Note: the PDK is modified. The flow below ran on IHP SG13G2 with a modified .lib file, in which the cells' delays, pin capacitances and power were randomly rescaled. The results are therefore not those of the original IHP SG13G2. The other PDK files (.lef, .gds, wire RC) are unchanged.

**src/rtl/clkdll_seq_pkg.sv**
```systemverilog
// Shared encodings and widths for the CLKDLL reset/lock sequencer.
package clkdll_seq_pkg;

   localparam int unsigned StateW         = 3;
   localparam int unsigned RetryW         = 4;
   localparam int unsigned LossW          = 8;
   localparam int unsigned LockTimeoutDef = 65535;
   localparam logic [LossW-1:0] LossSat   = 8'd255;

   typedef enum logic [StateW-1:0] {
      StIdle     = 3'd0,
      StHoldRst  = 3'd1,
      StWaitLock = 3'd2,
      StFilter   = 3'd3,
      StLocked   = 3'd4,
      StFailed   = 3'd5
   } state_e;

   // Bits needed to hold any count from 0 up to max_val.
   function automatic int unsigned cnt_width(input int unsigned max_val);
      return (max_val < 2) ? 1 : $clog2(max_val + 1);
   endfunction

endpackage

```
**src/rtl/clkdll_lock_seq_if.sv**
```systemverilog
// Control/status bundle between the sequencer and its CLKDLL / downstream logic.
interface clkdll_lock_seq_if;
   import clkdll_seq_pkg::*;

   logic              en;
   logic              dll_locked;
   logic              dll_rst;
   logic              ready;
   logic              fail;
   logic [RetryW-1:0] retry_cnt;
   logic [LossW-1:0]  loss_cnt;
   logic [StateW-1:0] state;

   modport master (
      input  en, dll_locked,
      output dll_rst, ready, fail, retry_cnt, loss_cnt, state
   );

   modport slave (
      output en, dll_locked,
      input  dll_rst, ready, fail, retry_cnt, loss_cnt, state
   );

endinterface

```
**src/rtl/clkdll_sync.sv**
```systemverilog
// Multi-flop synchronizer for a level signal from another clock domain; resets to 0.
module clkdll_sync #(
   parameter int unsigned SyncStages = 2
) (
   input  logic clk,
   input  logic rst_n,
   input  logic d,
   output logic q
);

   logic [SyncStages-1:0] ff_q;

   always_ff @(posedge clk or negedge rst_n) begin
      if (!rst_n) begin
         ff_q <= '0;
      end else begin
         ff_q[0] <= d;
         for (int i = 1; i < SyncStages; i++) begin
            ff_q[i] <= ff_q[i-1];
         end
      end
   end

   assign q = ff_q[SyncStages-1];

endmodule

```
**src/rtl/clkdll_lock_seq.sv**
```systemverilog
// Reset/lock sequencer for one CLKDLL: reset pulse, lock wait with timeout and retries,
// glitch-filtered lock/loss detection, registered READY/FAIL status.
module clkdll_lock_seq
   import clkdll_seq_pkg::*;
#(
   parameter int unsigned RstCycles   = 3,
   parameter int unsigned LockTimeout = LockTimeoutDef,
   parameter int unsigned LockFilter  = 4,
   parameter int unsigned MaxRetry    = 7,
   parameter int unsigned SyncStages  = 2
) (
   input logic                clk,
   input logic                rst_n,
   clkdll_lock_seq_if.master  bus
);

   localparam int unsigned TmoW  = cnt_width(LockTimeout);
   localparam int unsigned FiltW = cnt_width(LockFilter);
   localparam int unsigned HoldW = cnt_width(RstCycles);

   state_e            state_q, state_d;
   logic [TmoW-1:0]   tmo_q, tmo_d, tmo_inc;
   logic [FiltW-1:0]  filt_q, filt_d;
   logic [HoldW-1:0]  hold_q, hold_d;
   logic [RetryW-1:0] retry_q, retry_d;
   logic [LossW-1:0]  loss_q, loss_d;
   logic              dll_rst_q, dll_rst_d;
   logic              ready_q, ready_d;
   logic              fail_q, fail_d;
   logic              lk, timeout, expire;

   clkdll_sync #(
      .SyncStages (SyncStages)
   ) u_sync (
      .clk   (clk),
      .rst_n (rst_n),
      .d     (bus.dll_locked),
      .q     (lk)
   );

   // >= so a timer that ran past the limit while filtering still expires later.
   assign timeout = (tmo_q >= TmoW'(LockTimeout - 1));
   assign tmo_inc = (&tmo_q) ? tmo_q : tmo_q + 1'b1;

   always_comb begin
      state_d = state_q;
      tmo_d   = '0;
      filt_d  = '0;
      hold_d  = '0;
      retry_d = retry_q;
      loss_d  = loss_q;
      expire  = 1'b0;

      if (!bus.en) begin
         state_d = StIdle;
      end else begin
         unique case (state_q)
            StIdle: begin
               state_d = StHoldRst;
               retry_d = '0;
            end
            StHoldRst: begin
               hold_d = hold_q + 1'b1;
               if (hold_q == HoldW'(RstCycles - 1)) state_d = StWaitLock;
            end
            StWaitLock: begin
               tmo_d = tmo_inc;
               if (lk) begin
                  state_d = StFilter;
                  filt_d  = FiltW'(1);
               end else if (timeout) begin
                  expire = 1'b1;
               end
            end
            StFilter: begin
               tmo_d = tmo_inc;
               if (lk) begin
                  filt_d = filt_q + 1'b1;
                  if (filt_d == FiltW'(LockFilter)) begin
                     state_d = StLocked;
                     filt_d  = '0;
                  end
               end else if (timeout) begin
                  expire = 1'b1;
               end else begin
                  state_d = StWaitLock;
               end
            end
            StLocked: begin
               // filt counts consecutive unlocked cycles here.
               if (!lk) begin
                  filt_d = filt_q + 1'b1;
                  if (filt_d == FiltW'(LockFilter)) begin
                     state_d = StHoldRst;
                     filt_d  = '0;
                     if (loss_q != LossSat) loss_d = loss_q + 1'b1;
                  end
               end
            end
            StFailed: begin
               state_d = StFailed;
            end
            default: begin
               state_d = StIdle;
            end
         endcase

         if (expire) begin
            tmo_d = '0;
            if (retry_q == RetryW'(MaxRetry)) begin
               state_d = StFailed;
            end else begin
               retry_d = retry_q + 1'b1;
               state_d = StHoldRst;
            end
         end
         if (state_d == StLocked) retry_d = '0;
      end

      dll_rst_d = (state_d inside {StIdle, StHoldRst, StFailed});
      ready_d   = (state_d == StLocked);
      fail_d    = (state_d == StFailed);
   end

   always_ff @(posedge clk or negedge rst_n) begin
      if (!rst_n) begin
         state_q   <= StIdle;
         tmo_q     <= '0;
         filt_q    <= '0;
         hold_q    <= '0;
         retry_q   <= '0;
         loss_q    <= '0;
         dll_rst_q <= 1'b1;
         ready_q   <= 1'b0;
         fail_q    <= 1'b0;
      end else begin
         state_q   <= state_d;
         tmo_q     <= tmo_d;
         filt_q    <= filt_d;
         hold_q    <= hold_d;
         retry_q   <= retry_d;
         loss_q    <= loss_d;
         dll_rst_q <= dll_rst_d;
         ready_q   <= ready_d;
         fail_q    <= fail_d;
      end
   end

   assign bus.dll_rst   = dll_rst_q;
   assign bus.ready     = ready_q;
   assign bus.fail      = fail_q;
   assign bus.retry_cnt = retry_q;
   assign bus.loss_cnt  = loss_q;
   assign bus.state     = state_q;

endmodule

```
**src/flat_wrapper.sv**
```systemverilog
// flat-port wrapper written by rule: the top's interface ports become plain ports
module clkdll_lock_seq_flat import clkdll_seq_pkg::*;
#(
   parameter int unsigned RstCycles   = 3,
   parameter int unsigned LockTimeout = LockTimeoutDef,
   parameter int unsigned LockFilter  = 4,
   parameter int unsigned MaxRetry    = 7,
   parameter int unsigned SyncStages  = 2
)
  (clk, rst_n, bus_en, bus_dll_locked, bus_dll_rst, bus_ready, bus_fail, bus_retry_cnt, bus_loss_cnt, bus_state);
  clkdll_lock_seq_if bus_i ();
  input logic clk;
  input logic rst_n;
  input wire logic [$bits(bus_i.en)-1:0] bus_en;
  input wire logic [$bits(bus_i.dll_locked)-1:0] bus_dll_locked;
  output wire logic [$bits(bus_i.dll_rst)-1:0] bus_dll_rst;
  output wire logic [$bits(bus_i.ready)-1:0] bus_ready;
  output wire logic [$bits(bus_i.fail)-1:0] bus_fail;
  output wire logic [$bits(bus_i.retry_cnt)-1:0] bus_retry_cnt;
  output wire logic [$bits(bus_i.loss_cnt)-1:0] bus_loss_cnt;
  output wire logic [$bits(bus_i.state)-1:0] bus_state;
  assign bus_i.en = bus_en;
  assign bus_i.dll_locked = bus_dll_locked;
  assign bus_dll_rst = bus_i.dll_rst;
  assign bus_ready = bus_i.ready;
  assign bus_fail = bus_i.fail;
  assign bus_retry_cnt = bus_i.retry_cnt;
  assign bus_loss_cnt = bus_i.loss_cnt;
  assign bus_state = bus_i.state;
  clkdll_lock_seq #(.RstCycles(RstCycles), .LockTimeout(LockTimeout), .LockFilter(LockFilter), .MaxRetry(MaxRetry), .SyncStages(SyncStages)) u_core (.clk(clk), .rst_n(rst_n), .bus(bus_i));
endmodule
```
**config.mk**
```make
export PLATFORM = ihp-sg13g2
export DESIGN_NAME = clkdll_lock_seq_flat
export DESIGN_NICKNAME = d
export VERILOG_FILES = /design/src/rtl/clkdll_seq_pkg.sv /design/src/rtl/clkdll_lock_seq_if.sv /design/src/rtl/clkdll_sync.sv /design/src/rtl/clkdll_lock_seq.sv /design/src/flat_wrapper.sv
export SDC_FILE = /design/constraint.sdc
export NUM_CORES = 1
export LEC_CHECK = 0
export BUFFER_PORTS_ARGS = -buffer_cell sg13g2_buf_2
export CAP_MARGIN = 5
export CORE_MARGIN = 35
export CORE_UTILIZATION = 25
export DETAILED_ROUTE_END_ITERATION = 6
export LIB_FILES = /design/modified/sg13g2_stdcell_typ_1p20V_25C.lib
export PLACE_DENSITY_LB_ADDON = 0.12
export SETUP_SLACK_MARGIN = 0.5
export SYNTH_ARGS = -nofsm -noshare
export SYNTH_HDL_FRONTEND = slang
export SYNTH_SLANG_ARGS = --single-unit
```
**constraint.sdc**
```tcl
create_clock -name clk -period 1 [get_ports clk]
set_input_delay 0.05 -clock clk [delete_from_list [all_inputs] [get_ports clk]]
set_output_delay 0.05 -clock clk [all_outputs]
set_load 0.005 [all_outputs]
```
**ihp-sg13g2_excerpts/config.mk**
```make
# Excerpt of ihp-sg13g2/config.mk
# The design's config.mk overrides what is set with ?=.
export DONT_USE_CELLS += \
sg13g2_lgcp_1 \
sg13g2_sighold \
sg13g2_slgcp_1 \
sg13g2_dfrbp_2
export IO_PLACER_V ?= Metal2
export IO_PLACER_H ?= Metal3
export MIN_ROUTING_LAYER    ?= Metal2
export MAX_ROUTING_LAYER    ?= Metal5
```
**ihp-sg13g2_excerpts/tech.lef**
```lef
# Excerpt of ihp-sg13g2/lef/sg13g2_tech.lef
LAYER Metal1
  TYPE ROUTING ;
  DIRECTION HORIZONTAL ;
  PITCH 0.42 ;
  WIDTH 0.16 ;
END Metal1
LAYER Metal2
  TYPE ROUTING ;
  DIRECTION VERTICAL ;
  PITCH 0.48 ;
  WIDTH 0.20 ;
END Metal2
LAYER Metal3
  TYPE ROUTING ;
  DIRECTION HORIZONTAL ;
  PITCH 0.42 ;
  WIDTH 0.20 ;
END Metal3
LAYER Metal4
  TYPE ROUTING ;
  DIRECTION VERTICAL ;
  PITCH 0.48 ;
  WIDTH 0.20 ;
END Metal4
LAYER Metal5
  TYPE ROUTING ;
  DIRECTION HORIZONTAL ;
  PITCH 0.42 ;
  WIDTH 0.20 ;
END Metal5
# Excerpt of ihp-sg13g2/lef/sg13g2_stdcell.lef
SITE CoreSite
  CLASS CORE ;
  SIZE 0.48 BY 3.78 ;
END CoreSite
```
**ihp-sg13g2_excerpts/setRC.tcl**
```tcl
# Excerpt of ihp-sg13g2/setRC.tcl
# kohm/um and pF/um, for estimates until the routed wires are extracted.
set_layer_rc -layer Metal2 -resistance 2.53519E-03 -capacitance 1.69121E-04
set_layer_rc -layer Metal3 -resistance 1.54329E-03 -capacitance 1.82832E-04
set_layer_rc -layer Metal4 -resistance 6.31424E-04 -capacitance 1.66454E-04
set_layer_rc -layer Metal5 -resistance 6.84051E-04 -capacitance 8.57431E-05
set_wire_rc -signal -resistance 2.07259E-03 -capacitance 1.73072E-04
set_wire_rc -clock -resistance 2.48603E-03 -capacitance 1.44812E-04
```
**ihp-sg13g2_excerpts/modified/cells.lib**
```liberty
/* modified .lib (not the original values) */
/* An excerpt, not the whole library; the values are the modified ones that the flow read. Cells:
   for some kinds of gate, the type with the most total area after synthesis of run 1. It also
   covers part of the worst setup path after layout of run 1. Some of that path's arcs have their
   delay table, with only the index points near the path's slews and loads. Further tables are
   examples, with their first few index points only. Other cells, attributes and tables are omitted.
   */
/* /design/modified/sg13g2_stdcell_typ_1p20V_25C.lib (modified) */
library (sg13g2_stdcell_typ_1p20V_25C) {
  delay_model : table_lookup;
  capacitive_load_unit (1,pf);
  leakage_power_unit : "1pW";
  time_unit : "1ns";
  voltage_unit : "1V";
  input_threshold_pct_fall : 50;
  input_threshold_pct_rise : 50;
  nom_voltage : 1.2;
  output_threshold_pct_fall : 50;
  output_threshold_pct_rise : 50;
  slew_lower_threshold_pct_fall : 20;
  slew_lower_threshold_pct_rise : 20;
  slew_upper_threshold_pct_fall : 80;
  slew_upper_threshold_pct_rise : 80;
  power_lut_template (POWER_7x7ds1) {
    variable_1 : input_transition_time;
    variable_2 : total_output_net_capacitance;
  }
  lu_table_template (TIMING_DELAY_7x7ds1) {
    variable_1 : input_net_transition;
    variable_2 : total_output_net_capacitance;
  }
  power_lut_template (passive_POWER_7x1ds1) {
    variable_1 : input_transition_time;
  }
  cell (sg13g2_a21oi_1) {
    area : 9.072;
    cell_leakage_power : 81.2787;
    pin (Y) {
      direction : "output";
      function : "!((A1*A2)+B1)";
      max_capacitance : 0.3;
      timing () {
        related_pin : "A1";
        timing_sense : negative_unate;
        timing_type : combinational;
        cell_rise (TIMING_DELAY_7x7ds1) {
          index_1 ("0.0186, 0.0966");
          index_2 ("0.001, 0.0234");
          values ( \
            "0.0342444, 0.130453", \
            "0.0530329, 0.154148" \
          );
        }
      }
    }
    pin (A1) {
      direction : "input";
      capacitance : 0.00265225;
      rise_capacitance : 0.00262761;
      fall_capacitance : 0.00267689;
    }
    pin (A2) {
      direction : "input";
      capacitance : 0.00268355;
      rise_capacitance : 0.00272432;
      fall_capacitance : 0.00264278;
    }
    pin (B1) {
      direction : "input";
      capacitance : 0.0025329;
      rise_capacitance : 0.00259494;
      fall_capacitance : 0.00247086;
    }
  }
  cell (sg13g2_and2_1) {
    area : 9.072;
    cell_leakage_power : 99.0792;
    pin (X) {
      direction : "output";
      function : "(A*B)";
      max_capacitance : 0.3;
      timing () {
        related_pin : "A";
        timing_sense : positive_unate;
        timing_type : combinational;
        cell_rise (TIMING_DELAY_7x7ds1) {
          index_1 ("0.0186, 0.0966, 0.174");
          index_2 ("0.001, 0.0234");
          values ( \
            "0.0371266, 0.0756459", \
            "0.0551528, 0.0942172", \
            "0.0669822, 0.106509" \
          );
        }
      }
    }
    pin (A) {
      direction : "input";
      capacitance : 0.0030765;
      rise_capacitance : 0.00307869;
      fall_capacitance : 0.0030743;
    }
    pin (B) {
      direction : "input";
      capacitance : 0.00306871;
      rise_capacitance : 0.00313329;
      fall_capacitance : 0.00300412;
    }
  }
  cell (sg13g2_buf_4) {
    area : 14.5152;
    pin (X) {
      direction : "output";
      function : "A";
      max_capacitance : 1.2;
      timing () {
        related_pin : "A";
        timing_sense : positive_unate;
        timing_type : combinational;
        cell_fall (TIMING_DELAY_7x7ds1) {
          index_1 ("0.0186, 0.0966");
          index_2 ("0.001, 0.0936");
          values ( \
            "0.0618202, 0.12538", \
            "0.0988466, 0.163404" \
          );
        }
      }
    }
    pin (A) {
      direction : "input";
      capacitance : 0.00381321;
      rise_capacitance : 0.00397498;
      fall_capacitance : 0.00365146;
    }
  }
  cell (sg13g2_buf_8) {
    area : 23.5872;
    cell_leakage_power : 353.272;
    pin (X) {
      direction : "output";
      function : "A";
      max_capacitance : 2.4;
    }
    pin (A) {
      direction : "input";
      capacitance : 0.00882275;
      rise_capacitance : 0.00897012;
      fall_capacitance : 0.0086754;
    }
  }
  cell (sg13g2_dfrbpq_1) {
    area : 48.9888;
    cell_leakage_power : 541.147;
    pin (Q) {
      direction : "output";
      function : "IQ";
      max_capacitance : 0.3;
    }
    pin (CLK) {
      direction : "input";
      capacitance : 0.00326822;
      rise_capacitance : 0.00350383;
      fall_capacitance : 0.00299334;
      internal_power () {
        rise_power (passive_POWER_7x1ds1) {
          index_1 ("0.0186, 0.0966, 0.174");
          values ( \
            "0.00695948, 0.00671611, 0.00673275" \
          );
        }
      }
    }
    pin (D) {
      direction : "input";
      capacitance : 0.00167515;
      rise_capacitance : 0.00166325;
      fall_capacitance : 0.00168707;
    }
    pin (RESET_B) {
      direction : "input";
      capacitance : 0.00600226;
      rise_capacitance : 0.00601398;
      fall_capacitance : 0.00599249;
    }
    ff (IQ,IQN) {
      clear : "RESET_B'";
      clocked_on : "CLK";
      next_state : "D";
    }
  }
  cell (sg13g2_dfrbpq_2) {
    area : 50.8032;
    pin (Q) {
      direction : "output";
      function : "IQ";
      max_capacitance : 0.6;
      timing () {
        related_pin : "CLK";
        timing_sense : non_unate;
        timing_type : rising_edge;
        cell_rise (TIMING_DELAY_7x7ds1) {
          index_1 ("0.0186, 0.0966");
          index_2 ("0.001, 0.0468, 0.078");
          values ( \
            "0.117235, 0.167471, 0.197963", \
            "0.14352, 0.193749, 0.224218" \
          );
        }
      }
    }
    pin (CLK) {
      direction : "input";
      capacitance : 0.00327929;
      rise_capacitance : 0.0035153;
      fall_capacitance : 0.00300394;
    }
    pin (D) {
      direction : "input";
      capacitance : 0.00167947;
      rise_capacitance : 0.00166773;
      fall_capacitance : 0.00169122;
    }
    pin (RESET_B) {
      direction : "input";
      capacitance : 0.00605425;
      rise_capacitance : 0.00606647;
      fall_capacitance : 0.00604407;
    }
    ff (IQ,IQN) {
      clear : "RESET_B'";
      clocked_on : "CLK";
      next_state : "D";
    }
  }
  cell (sg13g2_inv_1) {
    area : 5.4432;
    cell_leakage_power : 49.1425;
    pin (Y) {
      direction : "output";
      function : "!(A)";
      max_capacitance : 0.3;
      timing () {
        related_pin : "A";
        timing_sense : negative_unate;
        timing_type : combinational;
        cell_rise (TIMING_DELAY_7x7ds1) {
          index_1 ("0.0186, 0.0966");
          index_2 ("0.001, 0.0234");
          values ( \
            "0.0205647, 0.0848969", \
            "0.0398334, 0.127379" \
          );
        }
      }
    }
    pin (A) {
      direction : "input";
      capacitance : 0.00301082;
      rise_capacitance : 0.00306516;
      fall_capacitance : 0.0029565;
    }
  }
  cell (sg13g2_nand3_1) {
    area : 9.072;
    cell_leakage_power : 79.3382;
    pin (Y) {
      direction : "output";
      function : "!(A*B*C)";
      max_capacitance : 0.3;
    }
    pin (A) {
      direction : "input";
      capacitance : 0.00279338;
      rise_capacitance : 0.00282827;
      fall_capacitance : 0.00275849;
    }
    pin (B) {
      direction : "input";
      capacitance : 0.00291921;
      rise_capacitance : 0.00302146;
      fall_capacitance : 0.00281695;
    }
    pin (C) {
      direction : "input";
      capacitance : 0.00288979;
      rise_capacitance : 0.00300724;
      fall_capacitance : 0.00277235;
    }
  }
  cell (sg13g2_nand4_1) {
    area : 10.8864;
    pin (Y) {
      direction : "output";
      function : "!(A*B*C*D)";
      max_capacitance : 0.3;
      timing () {
        related_pin : "A";
        timing_sense : negative_unate;
        timing_type : combinational;
        cell_rise (TIMING_DELAY_7x7ds1) {
          index_1 ("0.0186, 0.0966");
          index_2 ("0.0234, 0.039");
          values ( \
            "0.0798621, 0.11791", \
            "0.117918, 0.157115" \
          );
        }
      }
      timing () {
        related_pin : "D";
        timing_sense : negative_unate;
        timing_type : combinational;
        cell_fall (TIMING_DELAY_7x7ds1) {
          index_1 ("0.0186, 0.0966");
          index_2 ("0.001, 0.0234");
          values ( \
            "0.0730015, 0.229583", \
            "0.0957387, 0.255187" \
          );
        }
      }
    }
    pin (A) {
      direction : "input";
      capacitance : 0.0027849;
      rise_capacitance : 0.0028154;
      fall_capacitance : 0.00275439;
    }
    pin (B) {
      direction : "input";
      capacitance : 0.00292003;
      rise_capacitance : 0.00301377;
      fall_capacitance : 0.00282628;
    }
    pin (C) {
      direction : "input";
      capacitance : 0.0029382;
      rise_capacitance : 0.00304427;
      fall_capacitance : 0.00283213;
    }
    pin (D) {
      direction : "input";
      capacitance : 0.00290936;
      rise_capacitance : 0.00302763;
      fall_capacitance : 0.0027911;
    }
  }
  cell (sg13g2_nor2_1) {
    area : 7.2576;
    cell_leakage_power : 63.8511;
    pin (Y) {
      direction : "output";
      function : "!(A+B)";
      max_capacitance : 0.3;
      internal_power () {
        related_pin : "B";
        rise_power (POWER_7x7ds1) {
          index_1 ("0.0186, 0.0966, 0.174");
          index_2 ("0.001, 0.0234, 0.039");
          values ( \
            "0.00161027, 0.00191146, 0.00191327", \
            "0.00155014, 0.00172886, 0.00175447", \
            "0.00166122, 0.00171292, 0.00172664" \
          );
        }
      }
    }
    pin (A) {
      direction : "input";
      capacitance : 0.00364882;
      rise_capacitance : 0.00361462;
      fall_capacitance : 0.00368302;
    }
    pin (B) {
      direction : "input";
      capacitance : 0.00350287;
      rise_capacitance : 0.00359132;
      fall_capacitance : 0.00341441;
    }
  }
  cell (sg13g2_nor4_2) {
    area : 21.7728;
    pin (Y) {
      direction : "output";
      function : "!(A+B+C+D)";
      max_capacitance : 0.6;
      timing () {
        related_pin : "B";
        timing_sense : negative_unate;
        timing_type : combinational;
        cell_rise (TIMING_DELAY_7x7ds1) {
          index_1 ("0.0186, 0.0966");
          index_2 ("0.001, 0.0468, 0.078");
          values ( \
            "0.0627772, 0.224913, 0.333777", \
            "0.0777455, 0.240666, 0.349747" \
          );
        }
      }
    }
    pin (A) {
      direction : "input";
      capacitance : 0.00691066;
      rise_capacitance : 0.00683082;
      fall_capacitance : 0.00699048;
    }
    pin (B) {
      direction : "input";
      capacitance : 0.00686059;
      rise_capacitance : 0.00683977;
      fall_capacitance : 0.0068814;
    }
    pin (C) {
      direction : "input";
      capacitance : 0.00680647;
      rise_capacitance : 0.00684018;
      fall_capacitance : 0.00677276;
    }
    pin (D) {
      direction : "input";
      capacitance : 0.00664076;
      rise_capacitance : 0.00686242;
      fall_capacitance : 0.00641911;
    }
  }
  cell (sg13g2_o21ai_1) {
    area : 9.072;
    cell_leakage_power : 135.505;
    pin (Y) {
      direction : "output";
      function : "!((A1+A2)*B1)";
      max_capacitance : 0.3;
      timing () {
        related_pin : "A1";
        timing_sense : negative_unate;
        timing_type : combinational;
        cell_rise (TIMING_DELAY_7x7ds1) {
          index_1 ("0.0186, 0.0966");
          index_2 ("0.001, 0.0234, 0.039");
          values ( \
            "0.046789, 0.156539, 0.231689", \
            "0.0667438, 0.179222, 0.25457" \
          );
        }
      }
    }
    pin (A1) {
      direction : "input";
      capacitance : 0.00279839;
      rise_capacitance : 0.00287527;
      fall_capacitance : 0.0027215;
    }
    pin (A2) {
      direction : "input";
      capacitance : 0.0027727;
      rise_capacitance : 0.00292786;
      fall_capacitance : 0.00261754;
    }
    pin (B1) {
      direction : "input";
      capacitance : 0.00266399;
      rise_capacitance : 0.00273868;
      fall_capacitance : 0.0025893;
    }
  }
  cell (sg13g2_or2_1) {
    area : 9.072;
    cell_leakage_power : 101.108;
    pin (X) {
      direction : "output";
      function : "(A+B)";
      max_capacitance : 0.3;
      timing () {
        related_pin : "A";
        timing_sense : positive_unate;
        timing_type : combinational;
        cell_rise (TIMING_DELAY_7x7ds1) {
          index_1 ("0.0186, 0.0966");
          index_2 ("0.001, 0.0234, 0.039");
          values ( \
            "0.042275, 0.0917557, 0.124331", \
            "0.0701478, 0.120021, 0.152636" \
          );
        }
      }
    }
    pin (A) {
      direction : "input";
      capacitance : 0.0025675;
      rise_capacitance : 0.00255767;
      fall_capacitance : 0.00257732;
    }
    pin (B) {
      direction : "input";
      capacitance : 0.002389;
      rise_capacitance : 0.00244292;
      fall_capacitance : 0.00233508;
    }
  }
  cell (sg13g2_xnor2_1) {
    area : 14.5152;
    cell_leakage_power : 136.337;
    pin (Y) {
      direction : "output";
      function : "!(A^B)";
      max_capacitance : 0.3;
      timing () {
        related_pin : "A";
        timing_sense : non_unate;
        timing_type : combinational;
        cell_rise (TIMING_DELAY_7x7ds1) {
          index_1 ("0.0186, 0.0966");
          index_2 ("0.001, 0.0234, 0.039");
          values ( \
            "0.0451488, 0.154724, 0.229368", \
            "0.0680084, 0.181424, 0.25637" \
          );
        }
      }
      internal_power () {
        related_pin : "B";
        rise_power (POWER_7x7ds1) {
          index_1 ("0.0186, 0.0966");
          index_2 ("0.001, 0.0234");
          values ( \
            "0.00493189, 0.00491139", \
            "0.00472283, 0.00482057" \
          );
        }
      }
    }
    pin (A) {
      direction : "input";
      capacitance : 0.00657749;
      rise_capacitance : 0.00661633;
      fall_capacitance : 0.00653866;
    }
    pin (B) {
      direction : "input";
      capacitance : 0.00595332;
      rise_capacitance : 0.00597824;
      fall_capacitance : 0.0059284;
    }
  }
}
```
(results with the modified .lib)
* Word level (Yosys, flattened, before mapping) *
Cells that the tools add are included.

word-level totals
  bits of input ports = 4
  output and inout bits = 18
  register bits after elaboration = 41

operators by class
  reduce and logical (&&, ||, !) cells = 6
  $add $sub $neg = 5
  muxes and demuxes = 32
  order comparisons = 1
  bitwise operators = 1
  equal/unequal tests = 14

operator list
  operator                                                               count
  16-bit two-way mux                                                     4
  3-bit two-way mux                                                      15
  3-bit equality test, second input constant                             6
  3-bit case mux with 6 select lines                                     1
  16-bit by 1-bit adder with 16-bit output, second input constant        1
  16-bit >= comparator, second input constant                            1
  4-bit two-way mux                                                      4
  16-bit AND reduction                                                   1
  3-bit case mux with 3 select lines                                     1
  8-bit by 1-bit adder with 8-bit output, second input constant          1
  8-bit != test, second input constant                                   1
  3-bit by 1-bit equality test with 1-bit output, second input constant  2
  3-bit by 2-bit equality test with 1-bit output, second input constant  2
  3-bit zero test                                                        2
  1-bit two-way mux                                                      5
  5-bit AND reduction                                                    1
  4-bit by 1-bit adder with 4-bit output, second input constant          1
  4-bit by 3-bit equality test with 1-bit output, second input constant  1
  2-bit two-way mux                                                      2
  4-bit != test, second input constant                                   1
  3-bit by 1-bit adder with 3-bit output, second input constant          1
  3-bit nonzero test                                                     1
  2-bit by 1-bit adder with 2-bit output, second input constant          1
  2-bit equality test, second input constant                             1
  other kinds (2)                                                        2

* Depth between registers and ports, before layout *
Gate-level depths: netlist of run 1.

  depth in word-level cells = 10
  mapped depth = 7

* Cells and area by module *
A second synthesis of run 1 with hierarchy kept.

unflattened totals
  cell total of the unflattened synthesis = 227
  area, all modules = 3861.0 µm²

modules (own cells, without submodules)
  module           area each (µm²)  cells an instance  times used
  clkdll_lock_seq  3763.0           225                1
  clkdll_sync      98.0             2                  1

* Least setup slack after synthesis of run 1 *
No wires, ideal clock.

  path kind = reg2reg
  start point = reg u_core.tmo_q[4]
  end point = reg u_core.tmo_q[9]
  path slack = 94 ps
  cell stages (with the launch flop) = 8
  arrival time = 826 ps
  setup time = 81 ps
  cells stage by stage = dfrbpq_1 nand4_1 nor4_2 nand2b_1 nand4_1 buf_8 buf_8 nor2_1

on the way
  cells in the longest elaborated chain, start to end = 7

ends and longest elaborated chain
  item                    line                                          RTL
  start, declared         clkdll_lock_seq.sv:22                         logic [TmoW-1:0] tmo_q, tmo_d, tmo_inc;
  start signal, assigned  clkdll_lock_seq.sv:138                        tmo_q <= tmo_d;
  16-bit >= comparator    clkdll_lock_seq.sv:42                         assign timeout = (tmo_q >= TmoW'(LockTimeout - 1));
  1-bit two-way mux       clkdll_lock_seq.sv:71, clkdll_lock_seq.sv:83
  1-bit two-way mux       clkdll_lock_seq.sv:77                         if (lk) begin
  1-bit two-way mux       -
  1-bit two-way mux       clkdll_lock_seq.sv:54                         if (!bus.en) begin
  16-bit two-way mux      clkdll_lock_seq.sv:108                        if (expire) begin
  16-bit two-way mux      clkdll_lock_seq.sv:54

Several ways; a longest one is shown, not always the timed one. The select of a mux whose other input is x is not followed.
A chain may end at the register's enable or synchronous reset.

* Worst setup path in the final report of run 1 *
  start point = reg u_core.tmo_q[7]
  end point = reg u_core.tmo_q[3]

Same word-level chain as after synthesis.

* Cells and area after synthesis of run 1, for the excerpt's cell types *
cells by type
  cell              count  total area (µm²)
  dfrbpq_1          41     2008.5
  nor2_1            33     239.5
  xnor2_1           15     217.7
  nand3_1           13     117.9
  a21oi_1           11     99.8
  nand4_1           8      87.1
  inv_1             14     76.2
  o21ai_1           8      72.6
  and2_1            6      54.4
  buf_8             2      47.2
  or2_1             4      36.3
  nor4_2            1      21.8
  other types (17)  60     625.8
  total             216    3704.8

* Slew, load and delay along the final worst setup path of run 1 *
With extracted wires. A load is pins plus wire; the timer also models wire resistance, so a delay can differ from the table's value at that load.

start of the path
  path kind = reg2reg
  launch clock arrival = 0.2297 ns

arcs
  cell      pins      edge in and out  wire delay to the input (ns)  input slew (ns)  fanout  load capacitance (pF)  arc delay (ns)  arrival at the output (ns)
  dfrbpq_2  CLK to Q  rise to rise     0.0000                        0.0486           2       0.0082                 0.1352          0.3649
  nand4_1   D to Y    rise to fall     0.0001                        0.0222           1       0.0055                 0.1053          0.4702
  buf_4     A to X    fall to fall     0.0000                        0.0843           4       0.0247                 0.1093          0.5796
  nor4_2    B to Y    fall to rise     0.0004                        0.0340           5       0.0267                 0.1564          0.7364
  nand2b_1  B to Y    rise to fall     0.0005                        0.1654           1       0.0037                 0.0780          0.8149
  nand4_1   A to Y    fall to rise     0.0000                        0.0451           4       0.0296                 0.1078          0.9227
  buf_8     A to X    rise to rise     0.0002                        0.1242           7       0.0638                 0.1256          1.0486
  nor3_2    C to Y    rise to fall     0.0008                        0.0466           1       0.0036                 0.0196          1.0690

at the end point
  arrival time = 1.0690 ns
  required time = 1.1557 ns
  path slack = 0.0866 ns

(results with the modified .lib)
==> flow_metrics.tcl, run 1 <==
set metrics [dict create \
    clkTransAtPathRegs_ns 0.05 \
    use_metal3 0.0529 \
    seqCellArea_um2 2040 \
    rr_startpoint "u_core.tmo_q[7]" \
    grt_use_metal4 0 \
    clockBufferDepth 2 \
    place_congestion 0.486 \
    syn-cell-area_um2 3710 \
    total_power_mw 2.25 \
    rows 31 \
    p_sw_frac 0.248 \
    fanout_violations 0 \
    place.detailed.hpwl_um 5410 \
    worst_setup_path_end_kind "flip-flop" \
    ys_types 29 \
    route.detailed.drc 0 \
    gr-total-overflow 0 \
    portBuffers 21 \
    drive_gt1_frac 0.330 \
    ir_worst_vdd_v 0.00554 \
    fmax_mhz 1090 \
    utilization 0.341 \
    rrSetupSlack_ns 0.09 \
    final.setup.tns_ns 0 \
    grt_max_degree 9 \
    switchingPower_mw 0.557 \
    setup_viol 0 \
    wl_per_cell_um 25.0 \
    antenna_left 0 \
    status "finished clean" \
    htreeDepth 3 \
    multiInputGateArea_um2 1640 \
    cp.arrival_ns 1.07 \
    gr-max-usage-layer "Metal2" \
    combPwrFrac 0.061 \
    pwr-share-clk 0.299 \
    worstMarginPinSlew_ns 0.296 \
    antenna_found_initial 0 \
    syn2layout_area_growth_pct 31.1 \
    min_period_ns 0.913 \
    p_int_mw 1.69 \
    synthCells 216 \
    dieArea_um2 36800 \
    syn_nets 220 \
    drv_slew 0 \
    die_w_um 192 \
    crit_chain "nand4_1, buf_4, nor4_2, nand2b_1, nand4_1, buf_8, nor3_2" \
    io_pins 22 \
    worst_path_largest_cell_delay_ns 0.16 \
    drtPass1Iterations 4 \
    worstPathMaxFanout 7 \
    grt_pass1_wl_um 12000 \
    rsz0062_at_grt "yes" \
    vias 1714 \
    metal2_usage 0.0632 \
    cp-start-kind "flip-flop" \
    cp-startpoint "u_core.tmo_q[7]" \
    nFillCells 947 \
    timing.setup.critical_path_class "flip-flop to flip-flop" \
    avgSynthCellArea_um2 17.2 \
    timing.slew.headroom 0.882 \
    ys_ff_latch 41 \
    die_h_um 192 \
    ys_seq_area_frac 0.542 \
    drt_iter0_drc 29 \
    avgViaCountPerCell 5.66 \
    cts_root_buf "buf_4" \
    grt_pass1_vias 1851 \
    fin_area_um2 4860 \
    finalHoldViolations 0 \
    clk_latency_ns 0.23 \
    hp-class "input port to asynchronous set/reset pin" \
    cp_common_cell "nand4_1" \
    n_antenna_cell 0 \
    fin_nets 302 \
    crit_path_top_delay_cell "nor4_2" \
    cts_buffers 9 \
    initial_core_util 0.260 \
    coreArea_um2 14200 \
    finClkSkew_ns 0.00308 \
    cts_tree "done" \
    cap_violations 0 \
    pwr-share-seq 0.641 \
    totalWireLength_um 7590 \
    num_tap_cells 0 \
    dpl_cell_area_um2 4080 \
    powerDensity_nw_per_um2 463 \
    cts_sinks 41 \
    leakagePower_nw 581 \
    timing.final.crit_share 0.913 \
    grt.total_usage 0.0288 \
    crit_end "u_core.tmo_q[3]" \
    r2r_end "u_core.tmo_q[3]" \
    ys_warn_count 1 \
    r2r_cells 7 \
    cp.required_ns 1.16 \
]
==> layout by cell type, fill, tap and decap left out, types with 5 or more instances in the layout <==
| cell type | n |
|---|---|
| nand3_1 | 13 |
| xnor2_1 | 15 |
| buf_2 | 21 |
| nor2_2 | 16 |
| nand2b_1 | 5 |
| and2_1 | 5 |
| buf_8 | 18 |
| inv_1 | 20 |
| o21ai_1 | 8 |
| xor2_1 | 5 |
| a22oi_1 | 5 |
| a21oi_1 | 10 |
| buf_4 | 11 |
| nor2_1 | 17 |
| nand4_1 | 8 |
| nor3_1 | 5 |
| dfrbpq_2 | 20 |
| nand2_1 | 8 |
| buf_1 | 34 |
| dfrbpq_1 | 21 |
==> layout make-up <==
| class | instances | share of cell area |
|---|---|---|
| multi-input combinational | 155 | 0.338 |
| inverter | 14 | 0.0161 |
| sequential | 41 | 0.421 |
| clock inverter | 7 | 0.00784 |
| clock buffer | 9 | 0.0269 |
| timing repair buffer | 77 | 0.190 |
==> how the worst min path moves through the flow <==
stage / from / endpoint / depth (start not counted)
6_report: rst_n / u_core.tmo_q[3] / 1
5_1_grt: rst_n / u_core.tmo_q[3] / 1
4_1_cts: rst_n / u_core.tmo_q[3] / 1
3_5_place_dp: u_core.u_sync.ff_q[0] / u_core.u_sync.ff_q[1] / 0
3_3_place_gp: u_core.u_sync.ff_q[0] / u_core.u_sync.ff_q[1] / 0
2_1_floorplan: bus_dll_locked / u_core.u_sync.ff_q[0] / 0
==> state kept, by name, summed over array words and instances (netlist names) <==
name                  flops
u_core.bus.ready          1
u_core.bus.fail           1
u_core.bus.state          3
u_core.u_sync.ff_q        2
u_core.bus.dll_rst        1
u_core.bus.retry_cnt      4
u_core.hold_q             2
u_core.filt_q             3
u_core.tmo_q             16
u_core.bus.loss_cnt       8
==> what timing repair did <==
item,CTS,global route
pin swaps,27,19
gates resized for setup,48,20
endpoints found under the setup margin,55,57
gates cloned,0,0
hold buffers,2,0
setup buffers,17,9
hold endpoints to repair,3,0
==> synth_stat cells <==
cell type / instances / share of area
dfrbpq_1: 41 / 0.54
nor2_1: 33 / 0.065
xnor2_1: 15 / 0.059
inv_1: 14 / 0.021
nand3_1: 13 / 0.032
a21oi_1: 11 / 0.027
nand2_1: 11 / 0.022
nand4_1: 8 / 0.024
nor3_1: 8 / 0.020
o21ai_1: 8 / 0.020
and2_1: 6 / 0.015
a22oi_1: 5 / 0.015
nand2b_1: 5 / 0.012
xor2_1: 5 / 0.020
a221oi_1: 4 / 0.016
buf_1: 4 / 0.0078
nor2b_1: 4 / 0.0098
nor4_1: 4 / 0.012
or2_1: 4 / 0.0098
and4_1: 2 / 0.0078
buf_8: 2 / 0.013
nand3b_1: 2 / 0.0069
a21o_1: 1 / 0.0034
a21oi_2: 1 / 0.0039
and4_2: 1 / 0.0044
nand2_2: 1 / 0.0029
nor4_2: 1 / 0.0059
or2_2: 1 / 0.0029
or4_1: 1 / 0.0039
==> stage by stage <==
stage	hold WS (ns)	worst slack [ns]	std cells
detailed placement	0.129	0.0459	259
finish	0.0277	0.0866	303
global placement	0.128	0.0457	259
floorplan	0.0726	0.129	216
CTS	0.0244	0.0811	294
global route	0.0191	0.0367	303
==> critical path, delay by kind of cell (launching register included) <==
family	cells	cell delay, ns
buf+inv	2	0.24
flops	1	0.14
simple gates	5	0.48
==> routing by layer <==
layer	routed length [µm]	vias up	share of wire
Metal1	-	943	-
Metal2	3980	765	0.52
Metal3	3580	6	0.47
Metal4	20	0	0.0026
Metal5	0	-	0
==> logic make-up after synthesis <==
family	synth area share
and+or+nand+nor	0.254
AOI/OAI and AO/OA	0.0842
buffers and inverters	0.0411
DFF	0.542
xor gates and xnor gates	0.0784
==> power groups by stage <==
stage	clock network [mW]	logic, mW	registers [mW]
2_1_floorplan	0	0.0466	1.45
5_1_grt	0.785	0.155	1.44
3_5_place_dp	0	0.112	1.45
4_1_cts	0.710	0.128	1.44
6_report	0.672	0.137	1.44
3_3_place_gp	0	0.115	1.45
Note: power is estimated with default switching activity, not from simulation.
==> run 2: changes to the inputs <==
==> constraint.sdc (replaced) <==
create_clock -name clk -period 1 [get_ports clk]
set_input_delay 0 -clock clk [delete_from_list [all_inputs] [get_ports clk]]
set_output_delay 0 -clock clk [all_outputs]
set_load 0.005 [all_outputs]
(results with the modified .lib)
==> run 2 against run 1 <==
Net effect:
- combinational power fell by 8%
- flip-flop and latch count did not move
- worst setup slack improved by 0.021 ns
- non-clock buffer count fell by 5
- power fell by 1.2%
- global-route usage fell by 0.087 points
- die area did not move
- utilization fell by 1.2 points
==> flow_metrics.tcl, run 2 (same netlist as run 1, synthesis figures left out) <==
set metrics [dict create \
    critPathBufInv 2 \
    wl_per_cell_um 24.3 \
    avgViaCountPerCell 5.82 \
    grt_pass1_vias 1782 \
    gr-total-overflow 0 \
    use_metal3 0.0511 \
    clkTransAtPathRegs_ns 0.05 \
    worstPathMaxFanout 6 \
    crit_path_top_delay_cell "nand4_1" \
    cp.required_ns 1.15 \
    fin_nets 297 \
    drtPass1Iterations 4 \
    min_period_ns 0.892 \
    cts_sinks 41 \
    fmax_mhz 1120 \
    nFillCells 948 \
    rrSetupSlack_ns 0.11 \
    cp.arrival_ns 1.04 \
    route.detailed.drc 0 \
    worstMarginPinSlew_ns 0.286 \
    setup_viol 0 \
    leakagePower_nw 592 \
    worst_path_largest_cell_delay_ns 0.16 \
    cap_violations 0 \
    largest_register_ff_count 16 \
    coreArea_um2 14200 \
    cts_tree "done" \
    cts_buffers 9 \
    antenna_left 0 \
    fanout_violations 0 \
    n_antenna_cell 0 \
    cp_top_family "simple AND/OR/NAND/NOR gates" \
    dp_cells 258 \
    metal2_usage 0.0615 \
    htreeDepth 3 \
    total_power_mw 2.22 \
    drt_iter0_drc 51 \
    place_congestion 0.486 \
    io_pins 22 \
    powerDensity_nw_per_um2 474 \
    rsz0062_at_grt "yes" \
    grt_pass1_wl_um 11600 \
    cp-startpoint "u_core.tmo_q[14]" \
    finalHoldViolations 0 \
    drive_gt1_frac 0.292 \
    clockBufferDepth 2 \
    layout_common_cells "28 x nor2_1, 28 x buf_2, 28 x buf_1" \
    portBuffers 21 \
    rows 31 \
    antenna_found_initial 0 \
    finClkSkew_ns 0.00602 \
    vias 1735 \
    grt_use_metal4 0 \
    final.setup.tns_ns 0 \
    die_w_um 192 \
    dieArea_um2 36800 \
    num_tap_cells 0 \
    syn2layout_area_growth_pct 26.5 \
    crit_chain "nand4_1, buf_1, nor4_1, buf_1, nor4_1, xnor2_1, nor2_2" \
    rr_startpoint "u_core.tmo_q[14]" \
    drv_slew 0 \
    worst_setup_path_end_kind "flip-flop" \
    status "finished clean" \
    clk_latency_ns 0.23 \
    ir_worst_vdd_v 0.00493 \
    timing.setup.critical_path_class "flip-flop to flip-flop" \
    fin_cells 298 \
    cts_root_buf "buf_4" \
    gr-max-usage-layer "Metal2" \
    cp-start-kind "flip-flop" \
    timing.slew.headroom 0.886 \
    place.detailed.hpwl_um 5370 \
    die_h_um 192 \
    largest-register "u_core.tmo_q" \
    r2r_cells 7 \
    initial_core_util 0.260 \
    grt_max_degree 9 \
    grt.total_usage 0.0279 \
    hp-class "input port to asynchronous set/reset pin" \
    totalWireLength_um 7250 \
    timing.final.crit_share 0.892 \
    r2r_end "u_core.tmo_q[7]" \
]
-- run 2: changes by cell type in the layout (fill, tap and decap cells not counted), moves of 6 or more --
cell | previous run | this run
buf_1 | 34 | 28
nor2_2 | 16 | 5
nor2_1 | 17 | 28
buf_8 | 18 | 12
buf_2 | 21 | 28
-- run 2: worst register-to-register path, stage delays in order, from the launching register on --
cell,delay [ns]
dfrbpq_2,0.15
nand4_1,0.16
buf_1,0.11
nor4_1,0.08
buf_1,0.15
nor4_1,0.05
xnor2_1,0.09
nor2_2,0.04
-- run 2: how the worst max path moves through the flow --
stage	end	slack [ns]	depth (start not counted)
after floorplan	u_core.tmo_q[9]	0.13	7
after global placement	u_core.bus.retry_cnt[2]	0.04	6
after detailed placement	u_core.bus.retry_cnt[2]	0.04	6
after CTS	u_core.tmo_q[7]	0.08	7
after global routing	u_core.tmo_q[5]	0.03	7
final	u_core.tmo_q[7]	0.11	7
-- run 2: metrics by stage --
stage                     hold slack, ns  utilization  area (µm²)  setup WS [ns]
after floorplan                   0.0226            -        3760          0.129
after global placement            0.0849        0.289        4110         0.0412
after detailed placement          0.0857        0.289        4110         0.0433
after CTS                        0.00184        0.321        4570         0.0820
after global routing             0.00113        0.329        4690         0.0270
final                            0.00322        0.329        4690          0.108
-- run 2: timing repair --
item,4_1_cts,5_1_grt
setup endpoints to repair,46,52
pin swaps,21,16
endpoints found under the hold margin,5,0
hold buffers,2,0
setup buffers,16,6
gates resized for setup,27,17
-- run 2: layout make-up --
cell class	instances	area, µm²	area share
flip-flops and latches	41	2040	0.436
clock buffers	9	131	0.0279
inverters	14	76.2	0.0163
repair buffers	72	802	0.171
clock inverters	7	38.1	0.00813
multi-input cells	155	1600	0.341
-- run 2: power by group --
group / switching (mW) / internal, mW
logic: 0.0803 / 0.0457
registers: 0.0254 / 1.41
clock network: 0.431 / 0.225
-- run 2: routing by layer --
| metal | vias to the layer above | routed length, µm |
|---|---|---|
| Metal1 | 938 | - |
| Metal5 | - | 0 |
| Metal2 | 781 | 3690 |
| Metal4 | 0 | 49 |
| Metal3 | 16 | 3510 |
==> run 3: changes to the inputs <==
--- a/config.mk
+++ b/config.mk
@@ -5,6 +5,7 @@
 export SDC_FILE = /design/constraint.sdc
 export NUM_CORES = 1
 export LEC_CHECK = 0
+export ABC_AREA = 1
 export BUFFER_PORTS_ARGS = -buffer_cell sg13g2_buf_2
 export CAP_MARGIN = 5
 export CORE_MARGIN = 35
(results with the modified .lib)
==> run 3 against run 2 <==
Net effect:
- design area rose by 10%
- clock-buffer cell count rose by 2
- die area rose by 2.4%
- flip-flop and latch count did not move
- utilization rose by 1.5 points
- critical path depth rose by 3
- synthesized area rose by 3.8%
- synthesized cell count rose by 15%
- largest cell class unchanged
- largest power group unchanged
==> flow_metrics.tcl, run 3 <==
set metrics [dict create \
    status "finished clean" \
    totalWireLength_um 7790 \
    timing.final.crit_share 0.782 \
    grt_pass1_wl_um 12100 \
    finalHoldViolations 0 \
    yosysMostFrequentCell "dfrbpq_1" \
    hp-class "input port to asynchronous set/reset pin" \
    dp_cells 281 \
    setup_viol 0 \
    place_congestion 0.493 \
    r2r_end "u_core.bus.retry_cnt[2]" \
    grt_max_degree 9 \
    worst_path_largest_cell_delay_ns 0.14 \
    largest-register "u_core.tmo_q" \
    avgSynthCellArea_um2 15.5 \
    ys_seq_area_frac 0.522 \
    clkTransAtPathRegs_ns 0.05 \
    leakagePower_nw 610 \
    num_tap_cells 0 \
    clockBufferDepth 2 \
    fin_nets 345 \
    cts_buffers 9 \
    io_pins 22 \
    syn-cell-area_um2 3850 \
    timing.slew.headroom 0.896 \
    finClkSkew_ns 0.00544 \
    ys_warn_count 1 \
    worstMarginPinSlew_ns 0.261 \
    synth_area_leader_cell "dfrbpq_1" \
    drive_gt1_frac 0.471 \
    rsz0062_at_grt "yes" \
    drtPass1Iterations 4 \
    clk_latency_ns 0.23 \
    cts_tree "done" \
    syn_nets 252 \
    min_period_ns 0.782 \
    seqCellArea_um2 2060 \
    gr-total-overflow 0 \
    crit_end "u_core.bus.retry_cnt[2]" \
    rows 32 \
    vias 1857 \
    cts_root_buf "buf_4" \
    synth_flop_cell "dfrbpq_1" \
    grt.total_usage 0.0290 \
    ir_worst_vdd_v 0.0110 \
    layout_common_cells "43 x buf_1, 28 x nor2_2, 27 x dfrbpq_2" \
    coreArea_um2 15000 \
    syn2layout_area_growth_pct 34.3 \
    antenna_found_initial 0 \
    fmax_mhz 1280 \
    synthCells 248 \
    ys_ff_latch 41 \
    synth_area_leaders "dfrbpq_1 52%, nor2_1 6.6%, nand2_1 4.7%" \
    fin_area_um2 5170 \
    cp.required_ns 1.14 \
    cp-startpoint "u_core.tmo_q[15]" \
    cp-start-kind "flip-flop" \
    htreeDepth 3 \
    worstPathMaxFanout 5 \
    crit_chain "nand2_2, nor2_2, nand2_2, nor3_2, inv_2, nor2_1, nor2_1, nor2_1, nor2b_1, o21ai_1" \
    dpl_cell_area_um2 4290 \
    die_h_um 194 \
    place.detailed.hpwl_um 5580 \
    nFillCells 1000 \
    rr_startpoint "u_core.tmo_q[15]" \
    worst_setup_path_end_kind "flip-flop" \
    initial_core_util 0.257 \
    rrSetupSlack_ns 0.22 \
    total_power_mw 2.32 \
    largest_register_ff_count 16 \
    final.setup.tns_ns 0 \
    fanout_violations 0 \
    timing.setup.critical_path_class "flip-flop to flip-flop" \
    r2r_cells 10 \
    antenna_left 0 \
    synth_common_cells "41 x dfrbpq_1, 35 x nor2_1, 25 x nand2_1, 23 x inv_1, 20 x o21ai_1" \
    ys_types 28 \
    cp_common_cell "nor2_1" \
    avgViaCountPerCell 5.37 \
    utilization 0.345 \
    drt_iter0_drc 67 \
    n_antenna_cell 0 \
    portBuffers 21 \
    wl_per_cell_um 22.5 \
    die_w_um 194 \
    grt_pass1_vias 1941 \
    crit_path_top_delay_cell "dfrbpq_2" \
    dieArea_um2 37700 \
    synth.top_cell.area_share 0.522 \
    multiInputGateArea_um2 1840 \
    cap_violations 0 \
    cp.arrival_ns 0.93 \
    route.detailed.drc 0 \
    cts_sinks 41 \
    drv_slew 0 \
    final_common_cell "buf_1" \
    powerDensity_nw_per_um2 449 \
    fin_cells 346 \
]
==> run 3: cell count changes after synthesis, sizes merged, moves of 5 or more <==
cell,change
buf,-5
nor3,+7
o21ai,+12
nand3,-10
inv,+16
nor2,+11
xnor2,-8
nor2b,+7
nand2,+26
nand4,-7
==> run 3: through the flow <==
| stage | hold slack [ns] | setup WS (ns) |
|---|---|---|
| floorplan | 0.0226 | 0.289 |
| global placement | 0.0815 | 0.161 |
| detailed placement | 0.0815 | 0.128 |
| CTS | -0.0231 | 0.226 |
| global route | 0.0181 | 0.159 |
| finish | 0.0326 | 0.218 |
==> run 3: worst min-delay path by stage <==
stage / start / to / slack, ns
global placement: bus_dll_locked / u_core.u_sync.ff_q[0] / 0.08
floorplan: bus_dll_locked / u_core.u_sync.ff_q[0] / 0.02
finish: rst_n / u_core.tmo_q[7] / 0.03
global route: rst_n / u_core.filt_q[1] / 0.02
CTS: bus_en / u_core.bus.loss_cnt[7] / -0.02
detailed placement: bus_dll_locked / u_core.u_sync.ff_q[0] / 0.08
==> run 3: area by class of cell <==
type                       instances  share of cell area
sequential                        41               0.398
multi-input combinational        176               0.356
timing repair buffer              83               0.169
inverter                          30              0.0404
clock buffer                      11              0.0309
clock inverter                     5             0.00527
==> run 3: report_power, final <==
| part | internal, mW | switching [mW] | total (mW) |
|---|---|---|---|
| Clock | 0.267 | 0.443 | 0.710 |
| Combinational | 0.0717 | 0.108 | 0.180 |
| Sequential | 1.41 | 0.0191 | 1.43 |
| Total | 1.75 | 0.570 | 2.32 |
==> run 3: worst max-delay path: cells and delay by family (launching register included) <==
family / cells / cell delay (ns)
buffers and inverters: 1 / 0.05
and+or+nand+nor: 8 / 0.44
DFF: 1 / 0.14
AOI/OAI and AO/OA: 1 / 0.06
==> run 3: logic make-up (layout without fill, tap and decap cells) <==
group           Yosys count  in the layout  synth area share
xor+xnor                 10             10            0.0377
compound gates           36             36            0.0901
simple gates            130            130             0.300
buf+inv                  31            129            0.0505
flops                    41             41             0.522
==> run 3: metal layers <==
layer | GRT usage | wire, µm | part of all wire
Metal2 | 0.0634 | 3970 | 0.51
Metal4 | 0 | 80 | 0.010
Metal5 | 0 | 0 | 0
Metal3 | 0.0534 | 3740 | 0.48
==> run 3: what timing repair did <==
item	4_1_cts	5_1_grt
resized for setup	22	35
setup buffers	40	7
setup endpoints to repair	42	53
endpoints found under the hold margin	6	0
hold buffers	2	0
pin swaps	22	7
